===== config.mk =====
export PLATFORM = ihp-sg13g2
export DESIGN_NAME = alu_issue_stage
export DESIGN_NICKNAME = d
export VERILOG_FILES = /design/src/rtl/alu_issue_stage.sv
export SDC_FILE = /design/constraint.sdc
export NUM_CORES = 1
export LEC_CHECK = 0
export BUFFER_PORTS_ARGS = -buffer_cell sg13g2_buf_2
export CORE_AREA = 18 18 146 149
export DETAILED_ROUTE_END_ITERATION = 12
export DIE_AREA = 0 0 164 167
export PLACE_DENSITY = 0.78
export SLEW_MARGIN = 20
export SYNTH_ARGS = -nofsm -noshare
export SYNTH_HDL_FRONTEND = slang
export SYNTH_SLANG_ARGS = --single-unit

===== constraint.sdc =====
create_clock -name clk -period 1.4 [get_ports clk]
set_clock_uncertainty 0.15 [all_clocks]
set_input_delay 0.28 -clock clk [delete_from_list [all_inputs] [get_ports clk]]
set_output_delay 0.28 -clock clk [all_outputs]
set_load 0.005 [all_outputs]

===== src/rtl/alu_issue_stage.sv =====
// RV32I ALU issue stage: decodes one instruction into ALU opcode and operands
// and holds it in a single valid/ready output register.
module alu_issue_stage (
    input  logic        clk,
    input  logic        rst_n,
    input  logic        in_valid,
    output logic        in_ready,
    input  logic [31:0] instr,
    input  logic [31:0] pc,
    output logic [4:0]  rs1_addr,
    output logic [4:0]  rs2_addr,
    input  logic [31:0] rs1_data,
    input  logic [31:0] rs2_data,
    input  logic        flush,
    output logic        out_valid,
    input  logic        out_ready,
    output logic [3:0]  alu_control,
    output logic [31:0] A,
    output logic [31:0] B,
    output logic [4:0]  rd,
    output logic        reg_write,
    output logic        illegal
);
    localparam int unsigned XLEN  = 32;
    localparam int unsigned ALU_W = 4;
    localparam int unsigned RA_W  = 5;

    localparam logic [6:0] OPC_OP     = 7'b0110011;
    localparam logic [6:0] OPC_OP_IMM = 7'b0010011;
    localparam logic [6:0] OPC_LUI    = 7'b0110111;
    localparam logic [6:0] OPC_AUIPC  = 7'b0010111;

    localparam logic [6:0] F7_BASE = 7'b0000000;
    localparam logic [6:0] F7_ALT  = 7'b0100000;

    localparam logic [ALU_W-1:0] ALU_ADD  = 4'b0000;
    localparam logic [ALU_W-1:0] ALU_SUB  = 4'b0001;
    localparam logic [ALU_W-1:0] ALU_SLL  = 4'b0010;
    localparam logic [ALU_W-1:0] ALU_SLT  = 4'b0011;
    localparam logic [ALU_W-1:0] ALU_SLTU = 4'b0100;
    localparam logic [ALU_W-1:0] ALU_XOR  = 4'b0101;
    localparam logic [ALU_W-1:0] ALU_SRL  = 4'b0110;
    localparam logic [ALU_W-1:0] ALU_SRA  = 4'b0111;
    localparam logic [ALU_W-1:0] ALU_OR   = 4'b1000;
    localparam logic [ALU_W-1:0] ALU_AND  = 4'b1001;

    logic [6:0]      opcode;
    logic [2:0]      funct3;
    logic [6:0]      funct7;
    logic [RA_W-1:0] rd_field;
    logic [XLEN-1:0] imm_i;
    logic [XLEN-1:0] imm_u;
    logic [XLEN-1:0] shamt;
    logic            take;

    logic [ALU_W-1:0] dec_alu;
    logic [XLEN-1:0]  dec_a;
    logic [XLEN-1:0]  dec_b;
    logic             dec_ill;

    assign opcode   = instr[6:0];
    assign funct3   = instr[14:12];
    assign funct7   = instr[31:25];
    assign rd_field = instr[11:7];
    assign rs1_addr = instr[19:15];
    assign rs2_addr = instr[24:20];

    assign imm_i = {{20{instr[31]}}, instr[31:20]};
    assign imm_u = {instr[31:12], 12'b0};
    assign shamt = XLEN'(instr[24:20]);

    assign in_ready = rst_n && (!out_valid || out_ready);
    assign take     = in_valid && in_ready;

    // funct3 to ALU opcode for the base (funct7 = 0) register/immediate forms
    function automatic logic [ALU_W-1:0] base_alu(input logic [2:0] f3);
        case (f3)
            3'b000:  base_alu = ALU_ADD;
            3'b001:  base_alu = ALU_SLL;
            3'b010:  base_alu = ALU_SLT;
            3'b011:  base_alu = ALU_SLTU;
            3'b100:  base_alu = ALU_XOR;
            3'b101:  base_alu = ALU_SRL;
            3'b110:  base_alu = ALU_OR;
            default: base_alu = ALU_AND;
        endcase
    endfunction

    // Instruction decode; anything unrecognised stays illegal with zero operands
    always_comb begin
        dec_alu = ALU_ADD;
        dec_a   = '0;
        dec_b   = '0;
        dec_ill = 1'b1;
        case (opcode)
            OPC_OP: begin
                dec_a = rs1_data;
                dec_b = rs2_data;
                if (funct7 == F7_BASE) begin
                    dec_ill = 1'b0;
                    dec_alu = base_alu(funct3);
                end else if (funct7 == F7_ALT && funct3 == 3'b000) begin
                    dec_ill = 1'b0;
                    dec_alu = ALU_SUB;
                end else if (funct7 == F7_ALT && funct3 == 3'b101) begin
                    dec_ill = 1'b0;
                    dec_alu = ALU_SRA;
                end
            end
            OPC_OP_IMM: begin
                dec_a = rs1_data;
                case (funct3)
                    3'b001: begin
                        dec_b   = shamt;
                        dec_alu = ALU_SLL;
                        dec_ill = (funct7 != F7_BASE);
                    end
                    3'b101: begin
                        dec_b   = shamt;
                        dec_alu = (funct7 == F7_ALT) ? ALU_SRA : ALU_SRL;
                        dec_ill = (funct7 != F7_BASE) && (funct7 != F7_ALT);
                    end
                    default: begin
                        dec_b   = imm_i;
                        dec_alu = base_alu(funct3);
                        dec_ill = 1'b0;
                    end
                endcase
            end
            OPC_LUI: begin
                dec_b   = imm_u;
                dec_ill = 1'b0;
            end
            OPC_AUIPC: begin
                dec_a   = pc;
                dec_b   = imm_u;
                dec_ill = 1'b0;
            end
            default: dec_ill = 1'b1;
        endcase
        if (dec_ill) begin
            dec_alu = ALU_ADD;
            dec_a   = '0;
            dec_b   = '0;
        end
    end

    // Output register: reset, then flush, then capture, then drain
    always_ff @(posedge clk) begin
        if (!rst_n) begin
            out_valid   <= 1'b0;
            alu_control <= ALU_ADD;
            A           <= '0;
            B           <= '0;
            rd          <= '0;
            reg_write   <= 1'b0;
            illegal     <= 1'b0;
        end else if (flush) begin
            out_valid <= 1'b0;
        end else if (take) begin
            out_valid   <= 1'b1;
            alu_control <= dec_alu;
            A           <= dec_a;
            B           <= dec_b;
            rd          <= rd_field;
            reg_write   <= !dec_ill && (rd_field != '0);
            illegal     <= dec_ill;
        end else if (out_ready) begin
            out_valid <= 1'b0;
        end
    end

endmodule


===== ihp-sg13g2_excerpts/config.mk =====
# Excerpt of ihp-sg13g2/config.mk
# The design's config.mk overrides what is set with ?=.
export DONT_USE_CELLS += \
sg13g2_lgcp_1 \
sg13g2_sighold \
sg13g2_slgcp_1 \
sg13g2_dfrbp_2
export CORE_MARGIN ?= 17.5
export PLACE_DENSITY ?= 0.65
export MIN_ROUTING_LAYER    ?= Metal2
export MAX_ROUTING_LAYER    ?= Metal5

===== ihp-sg13g2_excerpts/tech.lef =====
# Excerpt of ihp-sg13g2/lef/sg13g2_tech.lef
LAYER Metal1
  TYPE ROUTING ;
  DIRECTION HORIZONTAL ;
  PITCH 0.42 ;
  WIDTH 0.16 ;
END Metal1
LAYER Metal2
  TYPE ROUTING ;
  DIRECTION VERTICAL ;
  PITCH 0.48 ;
  WIDTH 0.20 ;
END Metal2
LAYER Metal3
  TYPE ROUTING ;
  DIRECTION HORIZONTAL ;
  PITCH 0.42 ;
  WIDTH 0.20 ;
END Metal3
LAYER Metal4
  TYPE ROUTING ;
  DIRECTION VERTICAL ;
  PITCH 0.48 ;
  WIDTH 0.20 ;
END Metal4
LAYER Metal5
  TYPE ROUTING ;
  DIRECTION HORIZONTAL ;
  PITCH 0.42 ;
  WIDTH 0.20 ;
END Metal5
# Excerpt of ihp-sg13g2/lef/sg13g2_stdcell.lef
SITE CoreSite
  CLASS CORE ;
  SIZE 0.48 BY 3.78 ;
END CoreSite

===== ihp-sg13g2_excerpts/setRC.tcl =====
# Excerpt of ihp-sg13g2/setRC.tcl
# kohm/um and pF/um, for estimates until the routed wires are extracted.
set_layer_rc -layer Metal2 -resistance 2.53519E-03 -capacitance 1.69121E-04
set_layer_rc -layer Metal3 -resistance 1.54329E-03 -capacitance 1.82832E-04
set_layer_rc -layer Metal4 -resistance 6.31424E-04 -capacitance 1.66454E-04
set_layer_rc -layer Metal5 -resistance 6.84051E-04 -capacitance 8.57431E-05
set_wire_rc -signal -resistance 2.07259E-03 -capacitance 1.73072E-04
set_wire_rc -clock -resistance 2.48603E-03 -capacitance 1.44812E-04

===== ihp-sg13g2_excerpts/cells.lib =====
/* An excerpt, not the whole library; the values are those that the flow read. Cells: for some kinds
   of gate, the type with the most instances after synthesis of the first run. Some cells of the
   worst setup path after synthesis of the first run are included. Delay tables are given for some
   arcs of that path. Other cells, attributes and tables are omitted. */
/* ihp-sg13g2/lib/sg13g2_stdcell_typ_1p20V_25C.lib */
library (sg13g2_stdcell_typ_1p20V_25C) {
  delay_model : table_lookup;
  capacitive_load_unit (1,pf);
  leakage_power_unit : "1pW";
  time_unit : "1ns";
  voltage_unit : "1V";
  input_threshold_pct_fall : 50;
  input_threshold_pct_rise : 50;
  nom_temperature : 25;
  nom_voltage : 1.2;
  output_threshold_pct_fall : 50;
  output_threshold_pct_rise : 50;
  slew_lower_threshold_pct_fall : 20;
  slew_lower_threshold_pct_rise : 20;
  slew_upper_threshold_pct_fall : 80;
  slew_upper_threshold_pct_rise : 80;
  operating_conditions (sg13g2_stdcell_typ_1p20V_25C) {
    process : 1;
    temperature : 25;
    voltage : 1.2;
  }
  lu_table_template (TIMING_DELAY_7x7ds1) {
    variable_1 : input_net_transition;
    variable_2 : total_output_net_capacitance;
  }
  cell (sg13g2_buf_8) {
    area : 23.5872;
    pin (X) {
      direction : "output";
      function : "A";
      max_capacitance : 2.4;
      timing () {
        related_pin : "A";
        timing_sense : positive_unate;
        timing_type : combinational;
        cell_fall (TIMING_DELAY_7x7ds1) {
          index_1 ("0.0186, 0.0966, 0.174, 0.3294, 0.6408, 1.263, 2.5074");
          index_2 ("0.001, 0.1872, 0.312, 0.5184, 0.864, 1.44, 2.4");
          values ( \
            "0.0630408, 0.128584, 0.164302, 0.222447, 0.319423, 0.480942, 0.749679", \
            "0.100198, 0.166951, 0.202729, 0.260967, 0.357986, 0.519298, 0.787991", \
            "0.124937, 0.193854, 0.229647, 0.287936, 0.384826, 0.546217, 0.814808", \
            "0.160674, 0.234479, 0.270332, 0.328381, 0.425315, 0.58644, 0.855168", \
            "0.209615, 0.292884, 0.329405, 0.386781, 0.483137, 0.643491, 0.912004", \
            "0.270826, 0.368124, 0.405768, 0.465241, 0.5607, 0.720198, 0.98756", \
            "0.347584, 0.465706, 0.509064, 0.569767, 0.666411, 0.82741, 1.09411" \
          );
        }
      }
    }
    pin (A) {
      direction : "input";
      capacitance : 0.00856578;
    }
  }
  cell (sg13g2_dfrbpq_1) {
    area : 48.9888;
    cell_leakage_power : 510.516;
    pin (Q) {
      direction : "output";
      function : "IQ";
      max_capacitance : 0.3;
    }
    pin (CLK) {
      direction : "input";
      capacitance : 0.00276968;
    }
    pin (D) {
      direction : "input";
      capacitance : 0.00141962;
    }
    pin (RESET_B) {
      direction : "input";
      capacitance : 0.00508666;
    }
    ff (IQ,IQN) {
      clear : "RESET_B'";
      clocked_on : "CLK";
      next_state : "D";
    }
  }
  cell (sg13g2_nand2_1) {
    area : 7.2576;
    cell_leakage_power : 81.2456;
    pin (Y) {
      direction : "output";
      function : "!(A*B)";
      max_capacitance : 0.3;
    }
    pin (A) {
      direction : "input";
      capacitance : 0.00288593;
    }
    pin (B) {
      direction : "input";
      capacitance : 0.00297812;
    }
  }
  cell (sg13g2_nand3_1) {
    area : 9.072;
    pin (Y) {
      direction : "output";
      function : "!(A*B*C)";
      max_capacitance : 0.3;
      timing () {
        related_pin : "A";
        timing_sense : negative_unate;
        timing_type : combinational;
        cell_fall (TIMING_DELAY_7x7ds1) {
          index_1 ("0.0186, 0.0966, 0.174, 0.3294, 0.6408, 1.263, 2.5074");
          index_2 ("0.001, 0.0234, 0.039, 0.0648, 0.108, 0.18, 0.3");
          values ( \
            "0.0439296, 0.180243, 0.273306, 0.426913, 0.684112, 1.11264, 1.82685", \
            "0.0694206, 0.217081, 0.310674, 0.464647, 0.722055, 1.15111, 1.86538", \
            "0.0856332, 0.252329, 0.347774, 0.502035, 0.759518, 1.18809, 1.90242", \
            "0.108146, 0.311207, 0.416124, 0.575859, 0.834069, 1.2623, 1.97746", \
            "0.140848, 0.401689, 0.527262, 0.708536, 0.98259, 1.41476, 2.12781", \
            "0.187646, 0.531913, 0.692326, 0.915855, 1.23504, 1.70455, 2.43509", \
            "0.254861, 0.712685, 0.926169, 1.21319, 1.61689, 2.17871, 2.99382" \
          );
        }
      }
    }
    pin (A) {
      direction : "input";
      capacitance : 0.00287977;
    }
    pin (B) {
      direction : "input";
      capacitance : 0.00300949;
    }
    pin (C) {
      direction : "input";
      capacitance : 0.00297917;
    }
  }
  cell (sg13g2_o21ai_1) {
    area : 9.072;
    cell_leakage_power : 126.64;
    pin (Y) {
      direction : "output";
      function : "!((A1+A2)*B1)";
      max_capacitance : 0.3;
    }
    pin (A1) {
      direction : "input";
      capacitance : 0.00337155;
    }
    pin (A2) {
      direction : "input";
      capacitance : 0.0033406;
    }
    pin (B1) {
      direction : "input";
      capacitance : 0.00320963;
    }
  }
}

-- Cells and area after synthesis of the first run, for the excerpt's cell types
- cells by type (library cell ; number ; total area (um^2)):
    nand2_1 ; 82 ; 595.1
    dfrbpq_1 ; 76 ; 3723.1
    o21ai_1 ; 72 ; 653.2
    nand3_1 ; 6 ; 54.4
    buf_8 ; 1 ; 23.6
    types not in the excerpt (20) ; 174 ; 1847.3
    total ; 411 ; 6896.8

-- Slew, load and delay along the worst setup path after synthesis of the first run
No wires, ideal clock.
- path type: in2reg
- arrival at the input port: 0.2800 ns
- arcs (library cell ; arc ; edges ; input slew (ns) ; fanout ; load (pF) ; cell delay (ns) ; arrival at the output (ns)):
    nor4_2 ; A to Y ; fall to rise ; 0.0000 ; 2 ; 0.0087 ; 0.1512 ; 0.4312
    nand2_2 ; A to Y ; rise to fall ; 0.1336 ; 3 ; 0.0094 ; 0.0786 ; 0.5098
    o21ai_1 ; A1 to Y ; fall to rise ; 0.0592 ; 3 ; 0.0087 ; 0.1365 ; 0.6463
    nand3_1 ; A to Y ; rise to fall ; 0.1237 ; 2 ; 0.0110 ; 0.1440 ; 0.7902
    buf_8 ; A to X ; fall to fall ; 0.1266 ; 10 ; 0.0857 ; 0.1405 ; 0.9308
    buf_16 ; A to X ; fall to fall ; 0.0501 ; 10 ; 0.0321 ; 0.0837 ; 1.0144
    o21ai_1 ; A1 to Y ; fall to rise ; 0.0230 ; 1 ; 0.0014 ; 0.0713 ; 1.0858
- data arrival time: 1.0858 ns
- required time: 1.1209 ns
- setup slack: 0.0352 ns

==> results of run 1 <==
-- per-stage QoR --
step                      hold WS (ns)  power (mW)  std cells  instance area (µm²)
after global placement          0.1216       3.377        746                 9674
final                          0.02253       4.814        776                10230
after CTS                    0.0001271       4.839        774                10200
after floorplan                 0.1198       3.153        486                 7443
after detailed placement        0.1253       3.388        746                 9674
after global routing         0.0007374       4.983        776                10230
-- layer usage --
metal	track usage (%)	share of wire (%)
Metal3	15.30	44
Metal2	24.31	51
Metal5	0	0.16
Metal4	0.2934	5.0
-- tightest hold or removal path, cell delays in order --
cell	delay (ns)
sg13g2_buf_2	0.06
sg13g2_a22oi_1	0.07
sg13g2_o21ai_1	0.06
-- cell usage in the layout (no fill, tap or decap), drive strengths merged --
master / n
inv: 11
dlygate4sd3: 8
o21ai: 72
nor2: 4
and4: 1
nand3: 6
nand2b: 3
nand2: 83
nand4: 2
nor4: 4
or3: 1
nor2b: 12
a221oi: 19
buf: 320
a22oi: 42
xnor2: 1
a21oi: 19
and2: 9
dfrbpq: 76
tiehi: 76
nor3: 7
-- logic make-up (layout without fill, tap and decap cells) --
| group | Yosys count | in the layout | share of synthesized area, % |
|---|---|---|---|
| compound gates | 152 | 152 | 22.58 |
| other cells | 1 | 76 | 0.1052 |
| flops | 76 | 76 | 53.98 |
| buf+inv | 49 | 339 | 7.550 |
| xor+xnor | 1 | 1 | 0.2105 |
| simple gates | 132 | 132 | 15.57 |
-- path summary, 6_finish.rpt --
check	to	slack, ns	depth (start not counted)	start
max	B[22]	0.11	7	out_valid
min	A[15]	0.02	3	pc[15]
max reg2reg	B[22]	0.11	7	out_valid
min reg2reg	A[25]	0.13	2	A[25]
-- cell usage after synthesis --
master	count	area [µm²]
sg13g2_o21ai_1	72	653.2
sg13g2_nand3_1	6	54.43
sg13g2_and2_1	9	81.65
sg13g2_buf_8	1	23.59
sg13g2_nand2_2	1	10.89
sg13g2_nor2b_1	12	108.9
sg13g2_inv_1	7	38.10
sg13g2_a221oi_1	19	275.8
sg13g2_dfrbpq_1	76	3723
sg13g2_nand2_1	82	595.1
sg13g2_or3_1	1	12.70
sg13g2_buf_2	5	45.36
sg13g2_and4_1	1	14.52
sg13g2_nand2b_1	3	27.22
sg13g2_nand4_1	2	21.77
sg13g2_tiehi	1	7.258
sg13g2_nor4_2	1	21.77
sg13g2_buf_16	4	181.4
sg13g2_nor2_1	4	29.03
sg13g2_nor4_1	3	32.66
sg13g2_nor3_1	7	63.50
sg13g2_buf_1	32	232.2
sg13g2_xnor2_1	1	14.52
sg13g2_a21oi_1	19	172.4
sg13g2_a22oi_1	42	455.6
-- area by class of cell --
cell class | instances | area (µm²) | area share (%)
sequential | 76 | 3723 | 36.41
timing repair buffer | 311 | 2852 | 27.89
multi-input combinational | 285 | 2647 | 25.89
tie | 76 | 551.6 | 5.394
clock buffer | 17 | 391.9 | 3.832
inverter | 7 | 38.10 | 0.3726
clock inverter | 4 | 21.77 | 0.2129
-- power breakdown --
part	switching (mW)	internal, mW	total, mW
Clock	0.565	0.868	1.43
Sequential	0.00320	2.95	2.95
Combinational	0.221	0.208	0.429
-- sequential cells by signal (all words and copies together) (netlist names) --
signal / cells
illegal: 1
rd: 5
alu_control: 4
out_valid: 1
B: 32
A: 32
reg_write: 1
-- timing repair --
action | in CTS | in global routing
endpoints found under the hold margin | 6 | 1
setup buffers | 0 | 1
setup endpoints to repair | 0 | 2
hold buffers | 7 | 1
==> reports/qor.yml, run 1 <==
outcome:
  status: "finished with violations"
  failed_checks: "max-fanout violations"
clock_tree:
  cts_max_level: 4
  cts-buffers-inserted: 17
  tritoncts: "done"
  clk_latency_ns: 0.32
  largest_buffer_count_on_any_clock_path: 2
  clock_transition_time_at_the_flip_flop_clock_pins_of_the_worst_setup_and_hold_paths_ns: 0.03
  cts.root.buffer_cell: "sg13g2_buf_4"
  cts-resized-gates: 0
  sink_count_of_the_clock_tree: 76
floorplan:
  die_h_um: 167
  boundaryPins: 220
  initial_utilization_pct: 42.04
  rows: 34
  dieArea_um2: 27390
  core_um2: 16410
  tap-cell-count: 0
  die-width_um: 164
placed_design:
  placement.io_buffers: 219
  pre_cts_setup_slack_ns: -0.2076
  gp_routability_congestion: 0.6258
  placed_wire_length_estimate_um: 17040
detailed_routing:
  drt-pass1-iter-count: 4
  wl_per_cell_um: 25.88
  initial_drt_markers: 218
  metal4_length_um: 995
  remaining_drcs: 0
  via_count: 4221
  viasPerCell: 5.439
  routedLengthmetal2_um: 10310
  drt.antenna.violating_nets: 0
  drt_wl_total_um: 20080
  metal3RoutedLength_um: 8740
critical_path:
  worstSetupStartpointType: "flip-flop"
  critical-path-top-delay-family: "simple AND/OR/NAND/NOR gates"
  timing.critical_path.slowest_stage_cell: "sg13g2_dfrbpq_1"
  crit_path_max_incr_delay_ns: 0.17
  critical_path_required_ns: 1.44
  crit_path_cell_trace: "nand2b_1 > nand3_1 > a21oi_1 > nand3_1 > buf_4 > buf_4 > o21ai_1"
  worst_ep_arrival_time_ns: 1.33
  max_fo_critical_path: 8
  wp_buf_inv: 2
  worst_setup_path_end_kind: "flip-flop"
  path_class: "reg -> reg"
yosys:
  synthesis.area_per_instance_um2: 16.78
  synth_seq_area_share_pct: 53.98
  postSynthRegisterBits: 76
  post_synth_instance_area_um2: 6898
  yosysUniqueCellTypes: 25
  synth.yosys.warnings: 1
  synthesis.instances: 411
sta:
  max_slew.worst_pin.slew_ns: 0.2006
  hold_viol_final: 0
  grt_setup_unrepaired: "false"
  fmaxAchievable_ghz: 0.7736
  worst_slack_ns: 0.1074
  final-setup-viol-count: 0
  max_slew_margin_pct: 92.00
  period_share_pct: 92.33
  tns_ns: 0
  slew_violations: 0
  post-route-min-period_ns: 1.293
  max_fanout_violation_count: 1
pwr:
  cellLeakagePower_nw: 449.7
  power.ir.vdd_worst_mv: 10.15
  p_per_area_nw_per_um2: 470.8
finish:
  area_grow_syn2layout_pct: 48.24
  core_util_final_pct: 62.32
  num-nets-final: 907
  fraction_of_layout_instances_using_a_drive_strength_above_1_pct: 33.89
  antenna-diode-count: 0
  fillCellCount: 871
grt:
  grt_overflow_total: 0
  grt_pass1_wl_um: 29660
  number_of_antenna_violations_at_the_first_check_in_global_routing: 0
  grt_pass1_vias: 4392
  grt_start_max_net_pins: 17
  gr_util_all_layers_pct: 9.749
job:
  cap_viol_max_count: 0
worst_hold_path:
  hold_path.class: "in -> reg"
Power figures use the tool's default switching activity.
==> inputs of run 2 (changes only) <==
- SETUP_SLACK_MARGIN: unset -> 0.2
==> run 2 against run 1 <==
The run still ends with max-fanout violations unresolved. Fmax rose by 0.91%. Wire length increased by 4.8%. Die area unchanged. Register-to-register slack gained 0.02 ns. First-iteration DRC count fell by 0.46%. Sequential power hardly changed. Count of clock-buffer cells in the layout unchanged. Combinational power rose by 8.6%. Flip-flop and latch count stayed put. Final cell count grew 1.9%. Critical path type is now reg -> out. Critical endpoint is now in_ready. Highest routed layer is now Metal4.
==> reports/qor.yml, run 2 (synthesized netlist as in run 1, its figures left out) <==
outcome:
  status: "finished with violations"
  failed_checks: "max-fanout violations"
critical_path:
  critical_path_required_ns: 0.97  # -0.47 ns
  worst_setup_path_end_kind: "output pin"
  worstSetupStartpointType: "flip-flop"
  wp_buf_inv: 2  # unchanged
  timing.critical_path.slowest_stage_cell: "sg13g2_dfrbpq_1"
  crit_top_cell: "sg13g2_buf_2"
  crit_path_cell_trace: "nand2b_1 > buf_2 > and2_1 > buf_2"
  crit_path_max_incr_delay_ns: 0.18  # about the same
  worst_ep_arrival_time_ns: 0.85  # -0.48 ns
  path_class: "reg -> out"
  max_fo_critical_path: 3  # -5
  critical-path-top-delay-family: "flip-flops"
grt:
  grt_pass1_wl_um: 31120  # +4.9%
  grt_start_max_net_pins: 17  # unchanged
  grt_pass1_vias: 4480  # +2.0%
  gr_util_all_layers_pct: 10.22  # +0.47 points
  number_of_antenna_violations_at_the_first_check_in_global_routing: 0  # unchanged
  grt_overflow_total: 0  # unchanged
detailed_routing:
  drt-pass1-iter-count: 5  # +1
  remaining_drcs: 0  # unchanged
  viasPerCell: 5.417  # -0.41%
  drt.antenna.violating_nets: 0  # unchanged
  via_count: 4285  # +1.5%
  drt_wl_total_um: 21040  # +4.8%
  initial_drt_markers: 217  # -0.46%
  wl_per_cell_um: 26.60  # +2.8%
placed_design:
  post_dp_cell_area_um2: 9756  # +0.84%
  placed_wire_length_estimate_um: 17400  # +2.1%
  placement.io_buffers: 219  # unchanged
  placed_cells_incl_taps: 749  # +0.40%
  gp_routability_congestion: 0.6113  # -2.3%
clock_tree:
  clock_transition_time_at_the_flip_flop_clock_pins_of_the_worst_setup_and_hold_paths_ns: 0.04  # about the same
  largest_buffer_count_on_any_clock_path: 2  # unchanged
  sink_count_of_the_clock_tree: 76  # unchanged
  tritoncts: "done"
  cts-buffers-inserted: 17  # unchanged
  clk_latency_ns: 0.33  # about the same
  cts.root.buffer_cell: "sg13g2_buf_4"
  cts_max_level: 4  # unchanged
finish:
  finish.cell_count_without_fillers: 791  # +1.9%
  most_used_cells_in_the_layout_excluding_fill_and_tap_cells: "230 x sg13g2_buf_2, 80 x sg13g2_nand2_1, 76 x sg13g2_dfrbpq_1, 76 x sg13g2_tiehi, 72 x sg13g2_o21ai_1"
  most_common_library_cell_in_the_layout_ignoring_fill_and_taps: "sg13g2_buf_2"
  core_util_final_pct: 65.62  # +3.3 points
  area_taken_by_multi_input_logic_gates_um2: 2685  # +1.4%
  fraction_of_layout_instances_using_a_drive_strength_above_1_pct: 35.27  # +1.4 points
  antenna-diode-count: 0  # unchanged
  finalInstanceArea_um2: 10770  # +5.3%
  num-nets-final: 922  # +1.7%
  biggestRegsByFlops: "A x32, B x32, rd x5"
  ff_latch_area_um2: 3723  # unchanged
  area_grow_syn2layout_pct: 56.10
  fillCellCount: 857  # -1.6%
pwr:
  p_per_area_nw_per_um2: 452.1  # -4.0%
  cellLeakagePower_nw: 427.5  # -4.9%
  power.share.switching_pct: 16.78  # +0.38 points
  power.ir.vdd_worst_mv: 21.07  # +110%
  power.sequential.fraction_pct: 60.6  # -0.7 points
  p_switching_mw: 0.8169  # +3.5%
  share_clk_of_total_power_pct: 29.8  # about the same
  internal-power_mw: 4.051  # +0.67%
  comb_power_share_pct: 9.6  # +0.7 points
  post-layout-total-power_mw: 4.868  # +1.1%
sta:
  post-route-min-period_ns: 1.281  # -0.01164 ns
  slew_violations: 0  # unchanged
  max_fanout_violation_count: 1  # unchanged
  fmaxAchievable_ghz: 0.7807  # +0.91%
  fin_hold_ws_ns: 0.03232  # +0.009792 ns
  final-setup-viol-count: 0  # unchanged
  grt_setup_unrepaired: "true"
  hold_viol_final: 0  # unchanged
  max_slew_margin_pct: 91.85  # -0.16 points
  max_slew.worst_pin.slew_ns: 0.2045  # +0.003897 ns
  period_share_pct: 91.50  # -0.83 points
floorplan:
  dieArea_um2: 27390  # unchanged
  die-width_um: 164  # unchanged
  tap-cell-count: 0  # unchanged
  core_um2: 16410  # unchanged
  boundaryPins: 220  # unchanged
  initial_utilization_pct: 42.04  # unchanged
  rows: 34  # unchanged
  die_h_um: 167  # unchanged
worst_hold_path:
  hold_path.class: "in -> reg"
job:
  cap_viol_max_count: 0  # unchanged
run 2: changes by cell type in the layout (fill, tap and decap cells not counted), sizes merged:
cell and delta:
buf +15
run 2: final timing paths:
path                                start  endpoint  slack [ns]  cells past startpoint
worst max-delay path            out_valid  in_ready        0.12                      4
worst min-delay path               pc[15]     A[15]        0.03                      3
worst max register to register  out_valid     B[30]        0.13                      8
worst min register to register       B[5]      B[5]        0.13                      2
run 2: layout make-up:
class / instances / share of cell area, %
tie cells: 76 / 5.122
flip-flops and latches: 76 / 34.57
clock inverters: 4 / 0.2022
inverters: 7 / 0.3538
repair buffers: 326 / 31.17
multi-input cells: 285 / 24.94
clock buffers: 17 / 3.639
run 2: metal layers:
| layer | up-vias | global-route usage (%) | wire [µm] | share of wire [%] |
|---|---|---|---|---|
| Metal1 | 2218 | - | - | - |
| Metal2 | 1920 | 26.25 | 11080 | 53 |
| Metal5 | - | 0 | 0 | 0 |
| Metal4 | 0 | 0.3587 | 1097 | 5.2 |
| Metal3 | 147 | 15.37 | 8863 | 42 |
run 2: power by group through the flow:
stage	Combinational (mW)	Sequential (mW)	Clock, mW
CTS	0.436	2.95	1.48
detailed placement	0.419	2.98	0
floorplan	0.171	2.98	0
global placement	0.408	2.98	0
global route	0.507	2.95	1.58
finish	0.466	2.95	1.45
run 2: repair_timing:
item,4_1_cts,5_1_grt
setup buffers,7,6
gates resized for setup,18,24
pin swaps,3,8
hold buffers,6,2
endpoints found under the hold margin,6,2
setup endpoints to repair,49,71
run 2: stage by stage:
stage | TNS [ns] | setup slack (ns)
4_1_cts | 0 | 0.1100
3_5_place_dp | -7.550 | -0.1536
3_3_place_gp | -5.331 | -0.09858
2_1_floorplan | 0 | 0.04593
6_report | 0 | 0.1190
5_1_grt | 0 | 0.01713
run 2: worst reg2reg max path, delay by kind of cell (launching register included):
kind	cells	stage delay (ns)
AO/OA/AOI/OAI	2	0.19
buffers and inverters	3	0.30
flip-flops	1	0.18
AND/OR/NAND/NOR	3	0.30
==> inputs of run 3 (changes only) <==
- CORE_AREA: 18 18 146 149 -> 18 18 141 144
- DIE_AREA: 0 0 164 167 -> 0 0 159 162
- PLACE_DENSITY: 0.78 -> 0.8
- SETUP_SLACK_MARGIN: 0.2 -> 0.3
- clock period: 1.4 -> 1.3 ns (I/O delays scaled with it)
==> run 3 against run 2 <==
The run ends with max-fanout violations, negative setup slack unresolved. Count of clock-buffer cells in the layout did not move. Wire length is 9.7% higher. Final area grew 12%. Sequential power up 7.8%. Final cell count rose by 13%. Largest cell class is now non-clock buffers. Largest power group unchanged.
==> reports/qor.yml, run 3 (synthesized netlist as in run 1, its figures left out) <==
critical_path:
  reg2reg_depth: 8  # unchanged
  setup.worst_path.start: "out_valid"
  max_fo_critical_path: 8  # +5
  worst_ep_arrival_time_ns: 1.34  # +0.49 ns
  worst-r2r-setup-slack_ns: -0.003  # -0.13 ns
  worstReg2RegEnd: "A[13]"
  worstSetupStartpointType: "flip-flop"
  critical_path_required_ns: 1.34  # +0.37 ns
  path_class: "reg -> reg"
  reg2reg_from: "out_valid"
  worst_setup_path_end_kind: "flip-flop"
  critPathCapture: "A[13]"
detailed_routing:
  via_count: 4786  # +12%
  routedLengthmetal2_um: 12420  # +12%
  viasPerCell: 5.378  # -0.73%
  metal4_length_um: 1373  # +25%
  drt.antenna.violating_nets: 0  # unchanged
  remaining_drcs: 0  # unchanged
  wl_per_cell_um: 25.94  # -2.5%
  metal3RoutedLength_um: 9297  # +4.9%
  drt-pass1-iter-count: 4  # -1
  drt_wl_total_um: 23090  # +9.7%
  initial_drt_markers: 292  # +35%
worst_hold_path:
  hold_path.class: "in -> reg"
  start_point_of_the_worst_min_delay_path: "pc[2]"
  hold-path-cell-count: 3  # unchanged
placed_design:
  placed_wire_length_estimate_um: 17340  # -0.33%
  placement.io_buffers: 219  # unchanged
  gp_routability_congestion: 0.6104  # -0.15%
pwr:
  p_switching_mw: 0.9010  # +10%
  comb_power_share_pct: 10.3  # +0.7 points
  power.sequential.fraction_pct: 60.1  # -0.5 points
  cellLeakagePower_nw: 308.0  # -28%
  power.share.switching_pct: 17.01  # +0.23 points
  power.ir.vdd_worst_mv: 15.20  # -28%
  internal-power_mw: 4.397  # +8.5%
  share_clk_of_total_power_pct: 29.6  # -0.2 points
  post-layout-total-power_mw: 5.298  # +8.8%
  p_per_area_nw_per_um2: 437.5  # -3.2%
clock_tree:
  cts.root.buffer_cell: "sg13g2_buf_4"
  sink_count_of_the_clock_tree: 76  # unchanged
  largest_buffer_count_on_any_clock_path: 2  # unchanged
  tritoncts: "done"
  clock_transition_time_at_the_flip_flop_clock_pins_of_the_worst_setup_and_hold_paths_ns: 0.03  # about the same
  cts-buffers-inserted: 17  # unchanged
  cts_max_level: 4  # unchanged
  clk_latency_ns: 0.33  # about the same
floorplan:
  rows: 33  # -2.9%
  die-width_um: 159  # -3.0%
  die_h_um: 162  # -3.0%
  core_um2: 15270  # -7.0%
  tap-cell-count: 0  # unchanged
  boundaryPins: 220  # unchanged
  dieArea_um2: 25760  # -6.0%
  initial_utilization_pct: 45.18  # +3.1 points
sta:
  max_slew_margin_pct: 91.26  # -0.58 points
  max_fanout_violation_count: 1  # unchanged
  fin_hold_ws_ns: 0.01653  # -0.01579 ns
  max_slew.worst_pin.slew_ns: 0.2190  # +0.01457 ns
  slew_violations: 0  # unchanged
  fmaxAchievable_ghz: 0.7675
  worst_slack_ns: -0.002963  # -0.1220 ns
  period_share_pct: 100.2
  post-route-min-period_ns: 1.303
  grt_setup_unrepaired: "true"
  final-setup-viol-count: 1  # +1
  hold_viol_final: 0  # unchanged
grt:
  grt_pass1_wl_um: 33150  # +6.5%
  gr_util_all_layers_pct: 11.42  # +1.2 points
  grt_start_max_net_pins: 17  # unchanged
  grt_pass1_vias: 4670  # +4.2%
  grt_overflow_total: 0  # unchanged
  number_of_antenna_violations_at_the_first_check_in_global_routing: 0  # unchanged
outcome:
  status: "finished with violations"
  failed_checks: "max-fanout violations, negative setup slack"
finish:
  area_grow_syn2layout_pct: 75.54
  most_used_cells_in_the_layout_excluding_fill_and_tap_cells: "216 x sg13g2_buf_2, 149 x sg13g2_buf_1, 76 x sg13g2_tiehi, 75 x sg13g2_nand2_1, 72 x sg13g2_o21ai_1"
  most_common_library_cell_in_the_layout_ignoring_fill_and_taps: "sg13g2_buf_2"
  fillCellCount: 635  # -26%
  antenna-diode-count: 0  # unchanged
  biggestRegsByFlops: "A x32, B x32, rd x5"
  num-nets-final: 1021  # +11%
  fraction_of_layout_instances_using_a_drive_strength_above_1_pct: 37.42  # +2.1 points
job:
  cap_viol_max_count: 0  # unchanged
run 3: worst max-delay path, stage by stage (launching register included):
cell and delay, ns:
sg13g2_dfrbpq_2 0.18, sg13g2_nand2b_1 0.05, sg13g2_nand3_1 0.14, sg13g2_a21oi_2 0.11, sg13g2_nand3_1 0.13, sg13g2_buf_8 0.13, sg13g2_buf_16 0.09, sg13g2_buf_16 0.08
sg13g2_o21ai_1 0.10
run 3: final cells by class:
cell class	instances	area (µm²)	share of cell area, %
inverters	7	38.10	0.3147
repair buffers	425	4598	37.97
tie cells	76	551.6	4.555
clock inverters	4	21.77	0.1798
flip-flops and latches	76	3788	31.29
clock buffers	17	391.9	3.236
multi-input cells	285	2720	22.46
run 3: timing repair:
action	in CTS	in global routing
hold buffers	9	5
setup buffers	75	19
pin swaps	13	3
resized for setup	67	42
endpoints found under the hold margin	9	5
endpoints found under the setup margin	151	152
run 3: worst min path at each step:
stage / to / slack [ns]
finish: A[2] / 0.02
global route: A[5] / -0.004
CTS: A[21] / 0.000004
detailed placement: B[6] / 0.13
global placement: A[25] / 0.12
floorplan: A[26] / 0.12
run 3: power groups by stage:
stage	clock network (mW)	registers [mW]	logic, mW
after floorplan	0	3.21	0.187
after global placement	0	3.21	0.453
after detailed placement	0	3.21	0.464
after CTS	1.59	3.18	0.516
after global routing	1.68	3.18	0.593
final	1.57	3.18	0.548
run 3: layer usage:
| metal | global-route usage, % | up-vias | part of all wire [%] |
|---|---|---|---|
| Metal5 | 0 | - | 0 |
| Metal4 | 0.3221 | 0 | 5.9 |
| Metal3 | 16.63 | 235 | 40 |
| Metal2 | 30.65 | 2132 | 54 |
| Metal1 | - | 2419 | - |
run 3: per-stage QoR:
stage | instances | worst slack (ns) | cell area (µm²) | setup TNS [ns] | util [%]
2_1_floorplan | 486 | -0.03407 | 7475 | -1.343 | -
3_3_place_gp | 760 | -0.1785 | 9901 | -10.14 | 64.85
3_5_place_dp | 761 | -0.2942 | 9908 | -13.77 | 64.90
4_1_cts | 866 | 0.03370 | 11570 | 0 | 75.81
5_1_grt | 890 | -0.05981 | 12110 | -1.055 | 79.31
6_report | 890 | -0.002963 | 12110 | -0.002963 | 79.31
